## config.mk

```make
export PLATFORM = ihp-sg13g2
export DESIGN_NAME = axil_req_arbiter_flat
export DESIGN_NICKNAME = d
export VERILOG_FILES = /design/src/rtl/axil_req_arbiter_if.sv /design/src/rtl/axil_req_arbiter.sv /design/src/flat_wrapper.sv
export SDC_FILE = /design/constraint.sdc
export NUM_CORES = 1
export LEC_CHECK = 0
export ABC_AREA = 1
export BUFFER_PORTS_ARGS = -buffer_cell sg13g2_buf_2
export CAP_MARGIN = 10
export CORE_UTILIZATION = 45
export DETAILED_ROUTE_END_ITERATION = 8
export GPL_TIMING_DRIVEN = 0
export MAX_ROUTING_LAYER = Metal4
export PLACE_DENSITY = 0.77
export SLEW_MARGIN = 20
export SYNTH_ARGS = -nofsm -noshare
export SYNTH_HDL_FRONTEND = slang
export SYNTH_SLANG_ARGS = --single-unit
```

## constraint.sdc

```tcl
create_clock -name clk -period 2.1 [get_ports clk]
set_input_delay 0.42 -clock clk [delete_from_list [all_inputs] [get_ports clk]]
set_output_delay 0.42 -clock clk [all_outputs]
set_load 0.01 [all_outputs]
```

## src/rtl/axil_req_arbiter_if.sv

```systemverilog
// Purpose : bundle of requester-side and master-side signals around axil_req_arbiter.
// Latency : n/a (wires only).
// Backpressure: req_valid/req_ready per requester; responses have no backpressure.
// Ports:
//   requester side : req_valid, req_ready, req_op, req_addr, req_wdata (packed per requester),
//                    resp_valid (one-hot), resp_rdata, resp_err
//   master side    : m_addr, m_wdata, m_opcode (to master); m_rdata, m_rvalid, m_wdone,
//                    m_rd_err, m_wr_err, m_busy (from master)
//   modport slave  : the arbiter's view; modport master : the requesters' + master's view.
interface axil_req_arbiter_if #(
  parameter int NUM_REQ  = 4,
  parameter int ADDR_LEN = 8,
  parameter int DATA_LEN = 32
) ();
  logic [NUM_REQ-1:0]          req_valid;
  logic [NUM_REQ-1:0]          req_ready;
  logic [2*NUM_REQ-1:0]        req_op;
  logic [ADDR_LEN*NUM_REQ-1:0] req_addr;
  logic [DATA_LEN*NUM_REQ-1:0] req_wdata;
  logic [NUM_REQ-1:0]          resp_valid;
  logic [DATA_LEN-1:0]         resp_rdata;
  logic                        resp_err;

  logic [ADDR_LEN-1:0]         m_addr;
  logic [DATA_LEN-1:0]         m_wdata;
  logic [1:0]                  m_opcode;
  logic [DATA_LEN-1:0]         m_rdata;
  logic                        m_rvalid;
  logic                        m_wdone;
  logic                        m_rd_err;
  logic                        m_wr_err;
  logic                        m_busy;

  modport slave (
    input  req_valid, req_op, req_addr, req_wdata,
    input  m_rdata, m_rvalid, m_wdone, m_rd_err, m_wr_err, m_busy,
    output req_ready, resp_valid, resp_rdata, resp_err,
    output m_addr, m_wdata, m_opcode
  );

  modport master (
    output req_valid, req_op, req_addr, req_wdata,
    output m_rdata, m_rvalid, m_wdone, m_rd_err, m_wr_err, m_busy,
    input  req_ready, resp_valid, resp_rdata, resp_err,
    input  m_addr, m_wdata, m_opcode
  );
endinterface

```

## src/rtl/axil_req_arbiter.sv

```systemverilog
// Purpose : round-robin share of one easy_axilite_master user port among NUM_REQ requesters.
// Latency : accept c0, opcode c1 (later if m_busy), response 1 cycle after completion; illegal op responds at c1.
// Backpressure: one request in flight; req_ready only in IDLE; m_busy stalls ISSUE; responses cannot be stalled.
// Ports:
//   clk, rst  : clock and synchronous active-high reset (the master shares this reset)
//   bus       : axil_req_arbiter_if.slave (requester request/response + master user port)
module axil_req_arbiter #(
  parameter int NUM_REQ  = 4,
  parameter int ADDR_LEN = 8,
  parameter int DATA_LEN = 32
) (
  input  logic              clk,
  input  logic              rst,
  axil_req_arbiter_if.slave bus
);

  localparam int         IDX_W = $clog2(NUM_REQ);
  localparam logic [1:0] OP_WR = 2'd1;
  localparam logic [1:0] OP_RD = 2'd2;

  typedef enum logic [1:0] {
    S_IDLE,
    S_ISSUE,
    S_WAIT,
    S_RESP
  } state_t;

  state_t              state_q, state_d;
  logic [IDX_W-1:0]    ptr_q;
  logic [IDX_W-1:0]    idx_q;
  logic [1:0]          op_q;
  logic [ADDR_LEN-1:0] addr_q;
  logic [DATA_LEN-1:0] wdata_q;
  logic [DATA_LEN-1:0] rdata_q;
  logic                err_q;

  logic [IDX_W-1:0]    gnt_idx;
  logic [IDX_W-1:0]    cand;
  logic                gnt_found;
  logic                accept;
  logic                op_legal;
  logic                issue;
  logic                cpl;

  // Per-requester views of the packed request buses.
  logic [1:0]          op_arr    [NUM_REQ];
  logic [ADDR_LEN-1:0] addr_arr  [NUM_REQ];
  logic [DATA_LEN-1:0] wdata_arr [NUM_REQ];

  for (genvar g = 0; g < NUM_REQ; g++) begin : g_unpack
    assign op_arr[g]    = bus.req_op[2*g +: 2];
    assign addr_arr[g]  = bus.req_addr[ADDR_LEN*g +: ADDR_LEN];
    assign wdata_arr[g] = bus.req_wdata[DATA_LEN*g +: DATA_LEN];
  end

  // Round-robin search: first valid requester after ptr, wrapping around.
  // The last candidate examined is ptr itself, so a lone requester can win back-to-back.
  always_comb begin
    gnt_found = 1'b0;
    gnt_idx   = '0;
    cand      = '0;
    for (int k = 1; k <= NUM_REQ; k++) begin
      cand = IDX_W'((int'(ptr_q) + k) % NUM_REQ);
      if (!gnt_found && bus.req_valid[cand]) begin
        gnt_found = 1'b1;
        gnt_idx   = cand;
      end
    end
  end

  // No handshake while reset is held: anything accepted then would be wiped anyway.
  assign accept   = (state_q == S_IDLE) && gnt_found && !rst;
  assign op_legal = (op_arr[gnt_idx] == OP_WR) || (op_arr[gnt_idx] == OP_RD);
  assign issue    = (state_q == S_ISSUE) && !bus.m_busy && !rst;
  // Only the completion matching the in-flight op counts; a stray pulse of the other kind is ignored.
  assign cpl      = (state_q == S_WAIT) &&
                    (((op_q == OP_WR) && bus.m_wdone) || ((op_q == OP_RD) && bus.m_rvalid));

  // State register
  always_ff @(posedge clk) begin
    if (rst) begin
      state_q <= S_IDLE;
    end else begin
      state_q <= state_d;
    end
  end

  // Next-state logic
  always_comb begin
    state_d = state_q;
    case (state_q)
      S_IDLE:  if (accept) state_d = op_legal ? S_ISSUE : S_RESP;
      S_ISSUE: if (issue)  state_d = S_WAIT;
      S_WAIT:  if (cpl)    state_d = S_RESP;
      S_RESP:              state_d = S_IDLE;
      default:             state_d = S_IDLE;
    endcase
  end

  // Captured request, result and fairness pointer
  always_ff @(posedge clk) begin
    if (rst) begin
      ptr_q   <= IDX_W'(NUM_REQ - 1);
      idx_q   <= '0;
      op_q    <= '0;
      addr_q  <= '0;
      wdata_q <= '0;
      rdata_q <= '0;
      err_q   <= 1'b0;
    end else begin
      if (accept) begin
        idx_q   <= gnt_idx;
        op_q    <= op_arr[gnt_idx];
        rdata_q <= '0;
        // An illegal opcode is answered with an error without touching the master.
        err_q   <= !op_legal;
        if (op_legal) begin
          addr_q  <= addr_arr[gnt_idx];
          wdata_q <= wdata_arr[gnt_idx];
        end
      end
      if (cpl) begin
        if (op_q == OP_RD) begin
          rdata_q <= bus.m_rdata;
          err_q   <= bus.m_rd_err;
        end else begin
          err_q   <= bus.m_wr_err;
        end
      end
      if (state_q == S_RESP) begin
        ptr_q <= idx_q;
      end
    end
  end

  // Output logic
  always_comb begin
    bus.req_ready  = '0;
    bus.resp_valid = '0;
    bus.resp_err   = 1'b0;
    bus.m_opcode   = 2'd0;
    if (accept) begin
      bus.req_ready = NUM_REQ'(1) << gnt_idx;
    end
    if (state_q == S_RESP) begin
      bus.resp_valid = NUM_REQ'(1) << idx_q;
      bus.resp_err   = err_q;
    end
    // Opcode is a single-cycle trigger; holding it at 0 elsewhere keeps the master from re-firing.
    if (issue) begin
      bus.m_opcode = op_q;
    end
  end

  assign bus.m_addr     = addr_q;
  assign bus.m_wdata    = wdata_q;
  assign bus.resp_rdata = rdata_q;

endmodule
```

## src/flat_wrapper.sv

```systemverilog
// flat-port wrapper written by rule: the top's interface ports become plain ports
module axil_req_arbiter_flat 
#(
  parameter int NUM_REQ  = 4,
  parameter int ADDR_LEN = 8,
  parameter int DATA_LEN = 32
)
  (clk, rst, bus_req_valid, bus_req_op, bus_req_addr, bus_req_wdata, bus_m_rdata, bus_m_rvalid, bus_m_wdone, bus_m_rd_err, bus_m_wr_err, bus_m_busy, bus_req_ready, bus_resp_valid, bus_resp_rdata, bus_resp_err, bus_m_addr, bus_m_wdata, bus_m_opcode);
  axil_req_arbiter_if #(.NUM_REQ(NUM_REQ), .ADDR_LEN(ADDR_LEN), .DATA_LEN(DATA_LEN)) bus_i ();
  input  logic clk;
  input  logic rst;
  input wire logic [$bits(bus_i.req_valid)-1:0] bus_req_valid;
  input wire logic [$bits(bus_i.req_op)-1:0] bus_req_op;
  input wire logic [$bits(bus_i.req_addr)-1:0] bus_req_addr;
  input wire logic [$bits(bus_i.req_wdata)-1:0] bus_req_wdata;
  input wire logic [$bits(bus_i.m_rdata)-1:0] bus_m_rdata;
  input wire logic [$bits(bus_i.m_rvalid)-1:0] bus_m_rvalid;
  input wire logic [$bits(bus_i.m_wdone)-1:0] bus_m_wdone;
  input wire logic [$bits(bus_i.m_rd_err)-1:0] bus_m_rd_err;
  input wire logic [$bits(bus_i.m_wr_err)-1:0] bus_m_wr_err;
  input wire logic [$bits(bus_i.m_busy)-1:0] bus_m_busy;
  output wire logic [$bits(bus_i.req_ready)-1:0] bus_req_ready;
  output wire logic [$bits(bus_i.resp_valid)-1:0] bus_resp_valid;
  output wire logic [$bits(bus_i.resp_rdata)-1:0] bus_resp_rdata;
  output wire logic [$bits(bus_i.resp_err)-1:0] bus_resp_err;
  output wire logic [$bits(bus_i.m_addr)-1:0] bus_m_addr;
  output wire logic [$bits(bus_i.m_wdata)-1:0] bus_m_wdata;
  output wire logic [$bits(bus_i.m_opcode)-1:0] bus_m_opcode;
  assign bus_i.req_valid = bus_req_valid;
  assign bus_i.req_op = bus_req_op;
  assign bus_i.req_addr = bus_req_addr;
  assign bus_i.req_wdata = bus_req_wdata;
  assign bus_i.m_rdata = bus_m_rdata;
  assign bus_i.m_rvalid = bus_m_rvalid;
  assign bus_i.m_wdone = bus_m_wdone;
  assign bus_i.m_rd_err = bus_m_rd_err;
  assign bus_i.m_wr_err = bus_m_wr_err;
  assign bus_i.m_busy = bus_m_busy;
  assign bus_req_ready = bus_i.req_ready;
  assign bus_resp_valid = bus_i.resp_valid;
  assign bus_resp_rdata = bus_i.resp_rdata;
  assign bus_resp_err = bus_i.resp_err;
  assign bus_m_addr = bus_i.m_addr;
  assign bus_m_wdata = bus_i.m_wdata;
  assign bus_m_opcode = bus_i.m_opcode;
  axil_req_arbiter #(.NUM_REQ(NUM_REQ), .ADDR_LEN(ADDR_LEN), .DATA_LEN(DATA_LEN)) u_core (.clk(clk), .rst(rst), .bus(bus_i));
endmodule
```

# After elaboration in Yosys (flattened, before gate mapping)
# Index checks and enable logic that the tools add are counted.
word_totals:
  ff_bits: 81
  latch_bits: 0
  ramBits: 0
  mem_bits_ro: 0
  output_inout_bits: 83
  word_cells: 92
  memories: 0
op_classes:
  n_addsub: 4
  multipliers: 0
  div: 0
  magnitude_cmp: 5
  eq_ne: 10
  shifts: 2
  mux: 40
  bitwise: 1
  reduce_logical: 22
ops:
  columns: ["operator", "n"]
  rows:
  - ["two-way mux 32 bit", 5]
  - ["binary-select mux 32 bit (select 2 bit)", 1]
  - ["two-way mux 2 bit", 11]
  - ["binary-select mux 8 bit (select 2 bit)", 1]
  - ["two-way mux 8 bit", 2]
  - ["less-than comparator 2 x 3 -> 1 bit, second input constant", 4]
  - ["two-way mux 1 bit", 12]
  - ["logical AND 1 bit", 10]
  - ["binary-select mux 1 bit (select 2 bit)", 4]
  - ["== test 2 bit, second input constant", 4]
  - ["two-way mux 4 bit", 2]
  - ["one-hot mux 2 bit (4 select lines)", 1]
  - ["left shift 1 x 2 -> 4 bit, first input constant", 2]
  - ["== test 2 x 1 -> 1 bit, second input constant", 3]
  - ["zero test 1 bit", 6]
  - ["!= test 2 x 1 -> 1 bit, second input constant", 3]
  - ["adder 2 x 1 -> 2 bit, second input constant", 2]
  - ["adder 2 bit, second input constant", 2]
  - ["binary-select mux 2 bit (select 2 bit)", 1]
  - ["greater-or-equal comparator 3 bit, second input constant", 1]
  - ["NOT 2 -> 3 bit", 1]
  - ["AND reduction 3 bit", 1]
  - ["zero test 2 bit", 1]
  - ["logical OR 1 bit", 2]
  - ["2 further kinds", 2]

# Logic depth before layout (Yosys ltp)
# Gate-level depths: netlist of the first run.
logic_depth:
  depth_word: 22
  depth_mapped: 22

# Worst setup path before layout of the first run
# Ideal clock, no wire load.
synth_path:
  path_kind: "input to output"
  from: "in bus_req_valid[1]"
  to: "out bus_req_ready[0]"
  t_arrival_ps: 1313
  required_ps: 1680
  slack_ps: 367
  cell_stages: 11
  path_buffers: 3
  path_cell_list: "nand2_1 nand2_2 nor2_2 inv_1 o21ai_1 nor2_1 buf_1 inv_1 buf_2 buf_1 nor2_1"
synth_between:
  elab_chain_len: 15
  elab_cells_between_ends: 26
  classes_between: "shift: 1; mux: 17; reduce/logical: 8"
synth_lines:
  columns: ["item", "line", "source"]
  rows:
  - ["start, declared", "flat_wrapper.sv:12", "input wire logic [$bits(bus_i.req_valid)-1:0] bus_req_valid;"]
  - ["binary-select mux 1 bit (select 2 bit)", "axil_req_arbiter.sv:64", "if (!gnt_found && bus.req_valid[cand]) begin"]
  - ["two-way mux 1 bit (not written as such)", "axil_req_arbiter.sv:64", null]
  - ["two-way mux 1 bit", "axil_req_arbiter.sv:64", null]
  - ["zero test 1 bit", "axil_req_arbiter.sv:64", null]
  - ["logical AND 1 bit", "axil_req_arbiter.sv:64", null]
  - ["two-way mux 1 bit", "axil_req_arbiter.sv:64", null]
  - ["zero test 1 bit", "axil_req_arbiter.sv:64", null]
  - ["logical AND 1 bit", "axil_req_arbiter.sv:64", null]
  - ["two-way mux 1 bit", "axil_req_arbiter.sv:64", null]
  - ["zero test 1 bit", "axil_req_arbiter.sv:64", null]
  - ["logical AND 1 bit", "axil_req_arbiter.sv:64", null]
  - ["two-way mux 1 bit", "axil_req_arbiter.sv:64", null]
  - ["logical AND 1 bit (2 in series)", "axil_req_arbiter.sv:72", "assign accept = (state_q == S_IDLE) && gnt_found && !rst;"]
  - ["two-way mux 4 bit (*)", "axil_req_arbiter.sv:142", "if (accept) begin"]
  - ["end, declared", "flat_wrapper.sv:22", "output wire logic [$bits(bus_i.req_ready)-1:0] bus_req_ready;"]
# Every way passes the cells marked *; elsewhere a longest branch is shown, timed or not. The select of a mux whose other input is x is not followed.

# Worst setup path in the final report of the first run
layout_path:
  from: "reg u_core.ptr_q[0]"
  to: "out bus_req_ready[3]"
layout_between:
  elab_chain_len: 16
  elab_cells_between_ends: 30
  classes_between: "add/sub: 4; shift: 1; mux: 17; reduce/logical: 8"
layout_lines:
  columns: ["item", "line", "source"]
  rows:
  - ["start, declared", "axil_req_arbiter.sv:29", "logic [IDX_W-1:0] ptr_q;"]
  - ["start signal, assigned", "axil_req_arbiter.sv:103", "ptr_q <= IDX_W'(NUM_REQ - 1);"]
  - ["start signal, assigned", "axil_req_arbiter.sv:131", "ptr_q <= idx_q;"]
  - ["adder 2 x 1 -> 2 bit", "axil_req_arbiter.sv:63", "cand = IDX_W'((int'(ptr_q) + k) % NUM_REQ);"]
  - ["binary-select mux 1 bit (select 2 bit)", "axil_req_arbiter.sv:64", null]
  - ["two-way mux 1 bit (not written as such)", "axil_req_arbiter.sv:64", null]
  - ["two-way mux 1 bit", "axil_req_arbiter.sv:64", null]
  - ["zero test 1 bit", "axil_req_arbiter.sv:64", null]
  - ["logical AND 1 bit", "axil_req_arbiter.sv:64", null]
  - ["two-way mux 1 bit", "axil_req_arbiter.sv:64", null]
  - ["zero test 1 bit", "axil_req_arbiter.sv:64", null]
  - ["logical AND 1 bit", "axil_req_arbiter.sv:64", null]
  - ["two-way mux 1 bit", "axil_req_arbiter.sv:64", null]
  - ["zero test 1 bit", "axil_req_arbiter.sv:64", null]
  - ["logical AND 1 bit", "axil_req_arbiter.sv:64", null]
  - ["two-way mux 1 bit", "axil_req_arbiter.sv:64", null]
  - ["logical AND 1 bit (2 in series)", "axil_req_arbiter.sv:72", null]
  - ["two-way mux 4 bit (*)", "axil_req_arbiter.sv:142", null]
# Marks and branches as above.

==> results by group, run 1 <==
Detailed routing
  – Drt pass-1 iters: 4
  – Final WL: 33,600 um
  – Iter 0 DRT Violations: 443
  – DRT Metal2 WL: 17,000 um
  – DRC: 0
  – WL Metal3: 14,600 um
  – Vias/cell: 5.44
  – Routed vias: 6,700
  – ANT nets after route: 0
  – Metal4 wire len: 1990 um
  – Per-cell routed wire length: 27.3 um
  – Top sig layer: Metal4

Timing
  – Final min period: 2.07 ns
  – Final Cycle Share: 98.7%
  – Final worst-path setup slack: 0.0280 ns
  – Max-fanout violation count: 1
  – Setup Skew: 0.00645 ns
  – Relative slew margins: 88.5%
  – Tightest Pin Transition: 0.290 ns
  – Finish-stage setup viols: 0
  – RSZ-0062 raised after global routing: true
  – Final Hold Viols: 0
  – Fmax: 0.483 GHz
  – Max-slew violation count: 0
  – Post-route setup TNS: 0 ns

Place
  – GP Congestion: 0.779
  – DP HPWL: 27,100 um
  – Dpl cell area: 13,600 sq um
  – IO Port Bufs: 292
  – Worst slack at placement: -0.476 ns

Final layout
  – ANT cells: 0
  – P&R area growth vs syn: 54.4%
  – Reg area: 3970 sq um
  – Layout Utilization: 70.5%
  – Share of cells above drive strength 1: 42.1%
  – Nets: 1,429
  – Design Area, Final: 15,500 sq um
  – Multi-input logic area: 5350 sq um
  – Fill cell count: 1,103

Clock tree
  – CTS sink cnt: 81
  – Worst-skew pair later-pin latency: 0.30 ns
  – Root buf cell: buf_8
  – Total CTS buffers: 17
  – Clk buf depth: 2
  – Reg clk slew, reported paths: 0.03 ns
  – CTS tree: built
  – Htree depth: 4
  – CTS Hold Bufs: 0

Global routing
  – Global route overflow: 0
  – First-pass GRT wire length: 48,000 um
  – Antenna violations before repair: 0
  – GR Util All Layers: 17.7%
  – Vias in the first global route: 6,661
  – Pin count of the biggest net entering global routing: 17

Worst setup path
  – CP cell instances: buf_16 > buf_16 > nor2_2 > inv_1 > nand2_2 > nand2_2 > o21ai_1 > buf_1 > nor2_2 > inv_2 > buf_8 > buf_8 > buf_8 > nor2_2 > buf_2
  – R2R depth: 23
  – Worst Path Required: 1.68 ns
  – Crit-path max cell delay: 0.21 ns
  – Worst Setup End Kind: output pin
  – R2R Setup Slk: 0.05 ns
  – CP max-delay cell: dfrbpq_2
  – Worst Setup EP: bus_req_ready[3]
  – WP data arrival: 1.65 ns
  – Reg2reg end: u_core.bus.m_wdata[30]
  – Crit. Startpoint: u_core.ptr_q[0]
  – Crit path kind: reg -> out
  – Worst R2R Start: u_core.ptr_q[0]
  – Crit path max fanout: 8
  – Startpoint types: register

Floorplan
  – Core Area: 21,900 sq um
  – Tap cell count: 0
  – Die W: 184 um
  – Total die area: 33,900 sq um
  – I/O pins: 294
  – Die H: 184 um
  – Initial core utilization: 45.7%
  – FP Rows: 39

Pwr
  – Max VDD drop: 23,100 uV
  – Leak Pwr: 526 nW
  – P per Cell Area: 552 nW/um^2
  – Final Power: 8.54 mW

Flow run
  – Max Cap Viol: 0

Hold path
  – Worst hold path cell count: 2
  – Hold crit path type: reg -> reg

Logic synthesis
  – Synthesis-stage register bit count: 81
  – Yosys top cell area share: 39.6%
  – Syn Area/Cell: 13.8 sq um
  – Post-synthesis cell type count: 28
  – Main synth FF type: dfrbpq_1
  – Mapped cell area: 10,000 sq um
  – Register area share after synthesis: 39.6%
  – Warnings from Yosys: 1
  – Yosys top cell by area: dfrbpq_1
  – Area contributors post-synth: dfrbpq_1 40%, a21oi_1 7.2%, nand2_2 6.2%
  – Synth Instances: 727

Run status
  – Failing checks: max-fanout violations
  – Status: finished with violations
kinds of logic after synthesis:
logic type	synth area share, %
and+or+nand+nor	35.6
AOI/OAI and AO/OA	16.4
DFF	39.6
buffers and inverters	8.08
xor gates and xnor gates	0.290
other	0.0724
layout make-up:
cell class / count / area share, %
timing repair buffer: 396 / 24.8
buffer: 55 / 5.02
clock buffer: 17 / 4.84
tie: 81 / 3.80
sequential: 81 / 25.7
clock inverter: 15 / 0.528
inverter: 20 / 0.786
multi-input combinational: 566 / 34.6
power breakdown:
group	total (mW)	internal, mW	switching [mW]
logic	4.13	2.05	2.08
registers	2.71	2.58	0.132
clock network	1.69	1.16	0.531
total	8.54	5.79	2.74
flip-flops by register name, indices dropped and copies added, names as in the netlist:
signal                 count
u_core.bus.m_addr          8
u_core.err_q               1
u_core.op_q                2
u_core.state_q             2
u_core.ptr_q               2
u_core.bus.m_wdata        32
u_core.bus.resp_rdata     32
u_core.idx_q               2
critical path: cells and delay by family (launching register included):
kind,cells,cell delay (ns)
compound gates,1,0.14
buf+inv,9,0.72
simple gates,5,0.28
flops,1,0.21
repair_timing:
item | 4_1_cts | 5_1_grt
pin swaps | 7 | 37
setup endpoints to repair | 58 | 45
gates resized for setup | 39 | 76
cloned | 0 | 0
setup buffers | 27 | 31
worst min-delay path by stage:
stage                                   from                  endpoint
floorplan                    u_core.idx_q[0]           u_core.idx_q[0]
global placement    u_core.bus.resp_rdata[4]  u_core.bus.resp_rdata[4]
detailed placement  u_core.bus.resp_rdata[8]  u_core.bus.resp_rdata[8]
CTS                           bus_m_rdata[8]  u_core.bus.resp_rdata[8]
global route                  bus_m_rdata[8]  u_core.bus.resp_rdata[8]
finish              u_core.bus.resp_rdata[8]  u_core.bus.resp_rdata[8]
cell usage in the layout (no fill, tap or decap), types with 4 or more instances in the layout:
master and instances:
dfrbpq_1 80, buf_2 317, buf_4 8, and2_1 40, nand2_2 74, nor2_1 40, buf_16 23, buf_1 92
tiehi 81, buf_8 28, inv_1 32, a21oi_2 4, a22oi_1 53, o21ai_1 36, nor3_1 5, nand2_1 55
a21oi_1 77, nor2b_1 59, nor2_2 57, nand3_1 56
metal layers:
layer | up-vias | GRT usage [%]
Metal3 | 248 | 20.0
Metal2 | 3044 | 32.1
Metal4 | 0 | 0.397
Metal5 | - | -
Metal1 | 3408 | -
per-stage QoR:
stage,hold WS [ns],std cells
floorplan,0.294,807
global placement,0.284,1099
detailed placement,0.286,1152
CTS,0.294,1209
global route,0.301,1231
finish,0.296,1231
cells in the mapped netlist (2+ instances only):
library cell  instances
nand4_1               2
buf_1                28
nand2_2              57
nand3_1              56
a22oi_1              53
nor2b_1              60
and2_1               40
buf_2                15
nand2_1              72
nor2_1               47
buf_4                 5
dfrbpq_1             81
nor2_2               50
inv_1                18
nor3_1                6
buf_8                10
a21oi_1              80
o21ai_1              36
nand2b_1              2
(Power assumes the default switching activity.)
==> run 2, diff against run 1 <==
- ABC_AREA: 1 -> not set
- PLACE_DENSITY: 0.77 -> 0.78
==> run 2 against run 1 <==
Net effect: flip-flop and latch count unchanged; area after synthesis down 7.7%; the flow still finishes with violations (max-fanout violations); highest routed layer unchanged; largest power group is now sequential cells; sequential share of layout area up 3.6 points; register-to-register slack better by 0.09 ns.
==> results by group, run 2 <==
Timing
  – RSZ-0062 raised after global routing: false
  – Tightest Pin Transition: 0.391 ns (+0.102 ns)
  – Finish-stage setup viols: 0 (unchanged)
  – Max-slew violation count: 0 (unchanged)
  – Final Cycle Share: 93.9% (-4.8 points)
  – Final Hold Viols: 0 (unchanged)
  – Max-fanout violation count: 1 (unchanged)
  – Fmax: 0.507 GHz (+5.1%)
  – Setup Skew: 0.00568 ns (-0.000772 ns)
  – Final min period: 1.97 ns (-0.101 ns)
  – Relative slew margins: 84.4% (-4.1 points)

Detailed routing
  – Final WL: 26,000 um (-23%)
  – Routed vias: 4,787 (-29%)
  – ANT nets after route: 0 (unchanged)
  – Vias/cell: 5.37 (-1.3%)
  – Metal4 wire len: 578 um (-71%)
  – Top sig layer: Metal4
  – Drt pass-1 iters: 4 (unchanged)
  – Per-cell routed wire length: 29.2 um (+7.1%)
  – DRC: 0 (unchanged)
  – Iter 0 DRT Violations: 250 (-44%)
  – WL Metal3: 11,900 um (-19%)
  – DRT Metal2 WL: 13,600 um (-20%)

Global routing
  – Vias in the first global route: 5,271 (-21%)
  – Global route overflow: 0 (unchanged)
  – Antenna violations before repair: 0 (unchanged)
  – GR Util All Layers: 14.8% (-2.9 points)
  – First-pass GRT wire length: 37,800 um (-21%)
  – Pin count of the biggest net entering global routing: 17 (unchanged)

Clock tree
  – CTS sink cnt: 81 (unchanged)
  – Worst-skew pair later-pin latency: 0.30 ns (about the same)
  – Total CTS buffers: 17 (unchanged)
  – CTS Hold Bufs: 0 (unchanged)
  – Clk buf depth: 2 (unchanged)
  – CTS tree: built
  – Root buf cell: buf_8
  – Reg clk slew, reported paths: 0.03 ns (about the same)
  – Htree depth: 4 (unchanged)

Worst setup path
  – WP data arrival: 1.55 ns (-0.10 ns)
  – Worst Path Required: 1.68 ns (about the same)
  – Startpoint types: input port
  – Crit path max fanout: 8 (unchanged)
  – Crit path kind: in -> out
  – Worst Setup End Kind: output pin

Logic synthesis
  – Register area share after synthesis: 42.9% (+3.3 points)
  – Post-synthesis cell type count: 30 (+7.1%)
  – Yosys top cell by area: dfrbpq_1
  – Synth Instances: 455 (-37%)
  – Syn Area/Cell: 20.3 sq um (+47%)
  – Warnings from Yosys: 1 (unchanged)
  – Yosys top cell area share: 42.9% (+3.3 points)
  – Post-synth top cells: 81 x dfrbpq_1, 47 x nand2_1, 44 x a21oi_1, 44 x nor2b_1, 41 x mux2_1
  – Area contributors post-synth: dfrbpq_1 43%, mux4_1 16%, mux2_1 8.0%
  – Count leader, synth: dfrbpq_1
  – Synthesis-stage register bit count: 81 (unchanged)
  – Main synth FF type: dfrbpq_1
  – Mapped cell area: 9250 sq um (-7.7%)

Final layout
  – Nets: 1,089 (-24%)
  – Design Area, Final: 13,600 sq um (-12%)
  – P&R area growth vs syn: 46.6%
  – Commonest non-fill, non-tap cells in the layout: 299 x buf_2, 81 x dfrbpq_1, 81 x tiehi, 46 x nand2_1, 45 x buf_1
  – ANT cells: 0 (unchanged)
  – Share of cells above drive strength 1: 38.4% (-3.7 points)
  – Commonest non-fill, non-tap cell in the layout: buf_2
  – Fill cell count: 934 (-15%)

Floorplan
  – Tap cell count: 0 (unchanged)
  – Die W: 178 um (-3.2%)
  – Core Area: 20,000 sq um (-8.8%)
  – Initial core utilization: 46.2% (+0.54 points)
  – FP Rows: 37 (-5.1%)
  – Die H: 178 um (-3.2%)
  – Total die area: 31,800 sq um (-6.3%)
  – I/O pins: 294 (unchanged)

Pwr
  – Final Power: 5.22 mW (-39%)
  – Leak Pwr: 518 nW (-1.6%)
  – Max VDD drop: 6800 uV (-71%)
  – P per Cell Area: 385 nW/um^2 (-30%)

Run status
  – Status: finished with violations
  – Failing checks: max-fanout violations

Flow run
  – Max Cap Viol: 0 (unchanged)

Place
  – GP Congestion: 0.831 (+6.7%)
  – Dpl cell area: 12,700 sq um (-6.9%)
  – DP HPWL: 22,500 um (-17%)
  – IO Port Bufs: 288 (-1.4%)

Hold path
  – Hold crit path type: in -> reg
## run 2: repair_timing
action                                  4_1_cts  5_1_grt
endpoints found under the setup margin        3       31
gates resized for setup                       1        8
setup buffers                                 0        0
gates cloned                                  0        0
## run 2: routing by layer
layer | GRT usage, % | up-vias
Metal4 | 0.0426 | 0
Metal3 | 17.5 | 115
Metal2 | 26.2 | 2150
Metal5 | - | -
Metal1 | - | 2522
## run 2: per-stage QoR
stage | hold WS, ns | utilization (%) | setup slack (ns) | TNS [ns] | instances
after floorplan | 0.291 | - | 0.458 | 0 | 535
after global placement | 0.289 | 62.2 | 0.285 | 0 | 823
after detailed placement | 0.293 | 63.5 | -0.141 | -4.15 | 859
after CTS | 0.273 | 67.6 | 0.00979 | 0 | 891
after global routing | 0.269 | 67.7 | 0.0144 | 0 | 891
final | 0.296 | 67.7 | 0.128 | 0 | 891
## run 2: path summary, 6_finish.rpt
kind,cells past startpoint,slack (ns),start,end
hold reg to reg,2,0.30,u_core.bus.resp_rdata[31],u_core.bus.resp_rdata[31]
setup / recovery,11,0.13,bus_req_valid[3],bus_req_ready[0]
setup reg to reg,11,0.14,u_core.ptr_q[1],u_core.bus.m_wdata[8]
hold / removal,3,0.30,bus_m_rdata[31],u_core.bus.resp_rdata[31]
## run 2: critical path, cell delays in order
cell and delay [ns]:
buf_4 0.06, buf_1 0.13, nor2_1 0.14, nand2_2 0.11
nand2_1 0.05, buf_4 0.09, buf_2 0.12, buf_1 0.12
buf_2 0.14, nor3_1 0.07, buf_2 0.10
## run 2: area by class of cell
cell class              count  area [sq um]  share of cell area (%)
repair buffers            324          2890                    21.3
clock inverters            15          81.6                   0.602
plain buffers              45           831                    6.13
clock buffers              17           749                    5.53
flip-flops and latches     81          3970                    29.3
inverters                   6          32.7                   0.241
multi-input cells         322          4410                    32.6
tie cells                  81           588                    4.34
## run 2: logic make-up (layout without fill, tap and decap cells)
kind of cell	count (synthesis)	after routing	share of synthesized area [%]
AND/OR/NAND/NOR	175	175	16.3
other	1	81	0.0785
buffers and inverters	51	407	9.34
AO/OA/AOI/OAI	66	66	6.81
multiplexers	81	81	24.5
flip-flops	81	81	42.9
## run 2: report_power, final
part	internal, mW	switching, mW	total (mW)
combinational	0.705	0.471	1.18
clock	1.16	0.524	1.68
sequential	2.30	0.0513	2.36
total	4.17	1.05	5.22
==> run 3, diff against run 2 <==
- CORE_UTILIZATION: 45 -> 48
- GPL_TIMING_DRIVEN: 0 -> not set
- PLACE_DENSITY: 0.78 -> 0.83
==> run 3 against run 2 <==
Net effect: the flow still finishes with violations (max-fanout violations); flip-flop and latch count stayed put; fmax is 2.6% higher; hold slack worse by 0.044 ns; non-clock buffer count is 19 lower; count of clock-buffer cells in the layout stayed put; die area is 5.0% lower; combinational power is 12% lower; largest cell class unchanged.
==> results by group, run 3 (same netlist as run 2, synthesis figures left out) <==
Clock tree
  – Clk buf depth: 2 (unchanged)
  – Root buf cell: buf_4
  – CTS sink cnt: 81 (unchanged)
  – Htree depth: 4 (unchanged)
  – Reg clk slew, reported paths: 0.04 ns (about the same)
  – Worst-skew pair later-pin latency: 0.33 ns (+0.03 ns)
  – CTS tree: built
  – Total CTS buffers: 17 (unchanged)
  – CTS Hold Bufs: 0 (unchanged)

Pwr
  – Sequential share of power: 53.3% (+8.1 points)
  – Max VDD drop: 3390 uV (-50%)
  – P per Cell Area: 352 nW/um^2 (-8.5%)
  – Power Internal: 3.50 mW (-16%)
  – Total net switching power: 0.932 mW (-11%)
  – Final Power: 4.43 mW (-15%)
  – Power share of the clock group: 23.2% (-9.1 points)
  – Leak Pwr: 481 nW (-7.1%)
  – Gate power share: 23.5% (+1.0 points)
  – Switching share of power: 21.0% (+0.97 points)

Worst setup path
  – Most used cell, CP: buf_1
  – CP cell instances: buf_1 > a21o_1 > a221oi_1 > buf_1 > nand2_1 > and4_1 > a22oi_1 > nor2b_2 > buf_1 > mux2_1
  – Crit path kind: reg -> reg
  – Worst Setup End Kind: register
  – Crit path max fanout: 8 (unchanged)
  – Crit-path max cell delay: 0.26 ns (+0.12 ns)
  – WP data arrival: 2.14 ns (+0.59 ns)
  – CP max-delay cell: buf_1
  – Worst Path Required: 2.32 ns (+0.64 ns)
  – Startpoint types: register

Floorplan
  – Core Area: 18,800 sq um (-6.0%)
  – FP Rows: 36 (-2.7%)
  – Tap cell count: 0 (unchanged)
  – I/O pins: 294 (unchanged)
  – Total die area: 30,200 sq um (-5.0%)
  – Die W: 174 um (-2.6%)
  – Initial core utilization: 49.2% (+2.9 points)
  – Die H: 174 um (-2.6%)

Timing
  – Relative slew margins: 88.9% (+4.5 points)
  – Final Cycle Share: 91.5% (-2.4 points)
  – Max-fanout violation count: 1 (unchanged)
  – Final Hold Viols: 0 (unchanged)
  – Finish-stage setup viols: 0 (unchanged)
  – Tightest Pin Transition: 0.279 ns (-0.112 ns)
  – Final worst-path setup slack: 0.178 ns (+0.0496 ns)
  – Fmax: 0.520 GHz (+2.6%)
  – Final min period: 1.92 ns (-0.0496 ns)
  – Fin Hold WS: 0.252 ns (-0.0442 ns)
  – Post-route setup TNS: 0 ns (unchanged)
  – Setup Skew: 0.00343 ns (-0.00225 ns)
  – RSZ-0062 raised after global routing: false
  – Max-slew violation count: 0 (unchanged)

Final layout
  – P&R area growth vs syn: 36.1%
  – Commonest non-fill, non-tap cells in the layout: 300 x buf_2, 81 x dfrbpq_1, 81 x tiehi, 47 x nand2_1, 47 x buf_1
  – ANT cells: 0 (unchanged)
  – Share of cells above drive strength 1: 37.0% (-1.3 points)
  – Nets: 1,070 (-1.7%)
  – Commonest non-fill, non-tap cell in the layout: buf_2

Run status
  – Status: finished with violations
  – Failing checks: max-fanout violations

Place
  – Worst slack at placement: 0.00180 ns (+0.143 ns)
  – DP HPWL: 21,200 um (-5.8%)
  – IO Port Bufs: 293 (+1.7%)
  – GP Congestion: 0.828 (-0.38%)

Detailed routing
  – DRC: 0 (unchanged)
  – Final WL: 24,800 um (-4.6%)
  – ANT nets after route: 0 (unchanged)
  – Routed vias: 4,729 (-1.2%)
  – Iter 0 DRT Violations: 199 (-20%)
  – Per-cell routed wire length: 28.5 um (-2.5%)
  – Vias/cell: 5.42 (+0.94%)
  – Drt pass-1 iters: 4 (unchanged)

Global routing
  – GR Util All Layers: 15.2% (+0.36 points)
  – Global route overflow: 0 (unchanged)
  – Antenna violations before repair: 0 (unchanged)
  – First-pass GRT wire length: 37,100 um (-1.7%)
  – Vias in the first global route: 5,127 (-2.7%)
  – Pin count of the biggest net entering global routing: 17 (unchanged)

Hold path
  – Hold crit path type: in -> reg

Flow run
  – Max Cap Viol: 0 (unchanged)
[run 3: layout make-up]
type	count	area [sq um]
repair buffers	350	3120
tie cells	81	588
fillers	880	6230
clock inverters	15	81.6
flip-flops and latches	81	3970
inverters	6	32.7
clock buffers	17	392
multi-input cells	322	4410
[run 3: worst max-delay path: cells and delay by family, from the launching register on]
kind,cells,cell delay (ns)
flops,1,0.24
buf+inv,3,0.52
compound gates,3,0.39
mux,1,0.21
simple gates,3,0.43
[run 3: worst paths after layout]
path / slack, ns / endpoint / start / cells after the start
worst min-delay path: 0.25 / u_core.bus.resp_rdata[17] / bus_m_rdata[17] / 3
worst max register to register: 0.18 / u_core.bus.m_wdata[7] / u_core.ptr_q[1] / 10
worst min register to register: 0.30 / u_core.bus.resp_rdata[25] / u_core.bus.resp_rdata[25] / 2
worst max-delay path: 0.18 / u_core.bus.m_wdata[7] / u_core.ptr_q[1] / 10
[run 3: routing by layer]
layer	vias to the layer above	routed length [um]	global-route usage, %
Metal5	-	0	-
Metal4	0	563	0.269
Metal3	98	11400	17.7
Metal2	2157	12800	26.8
Metal1	2474	-	-
[run 3: power groups by stage]
stage | combinational (mW) | sequential, mW | clock, mW
6_report | 1.04 | 2.36 | 1.03
5_1_grt | 1.11 | 2.38 | 1.12
4_1_cts | 1.04 | 2.37 | 1.05
3_5_place_dp | 1.03 | 2.39 | 0
3_3_place_gp | 1.01 | 2.38 | 0
2_1_floorplan | 0.740 | 2.39 | 0
[run 3: metrics by stage]
| step | area (sq um) | utilization (%) | cells |
|---|---|---|---|
| global placement | 12100 | 64.3 | 838 |
| floorplan | 9830 | - | 535 |
| detailed placement | 12100 | 64.3 | 838 |
| finish | 12600 | 66.9 | 872 |
| CTS | 12600 | 66.8 | 870 |
| global route | 12600 | 66.9 | 872 |
[run 3: what timing repair did]
action                     CTS  global route
gates resized for setup      0             1
setup endpoints to repair    0            10
hold endpoints to repair     0             0
setup buffers                0             2
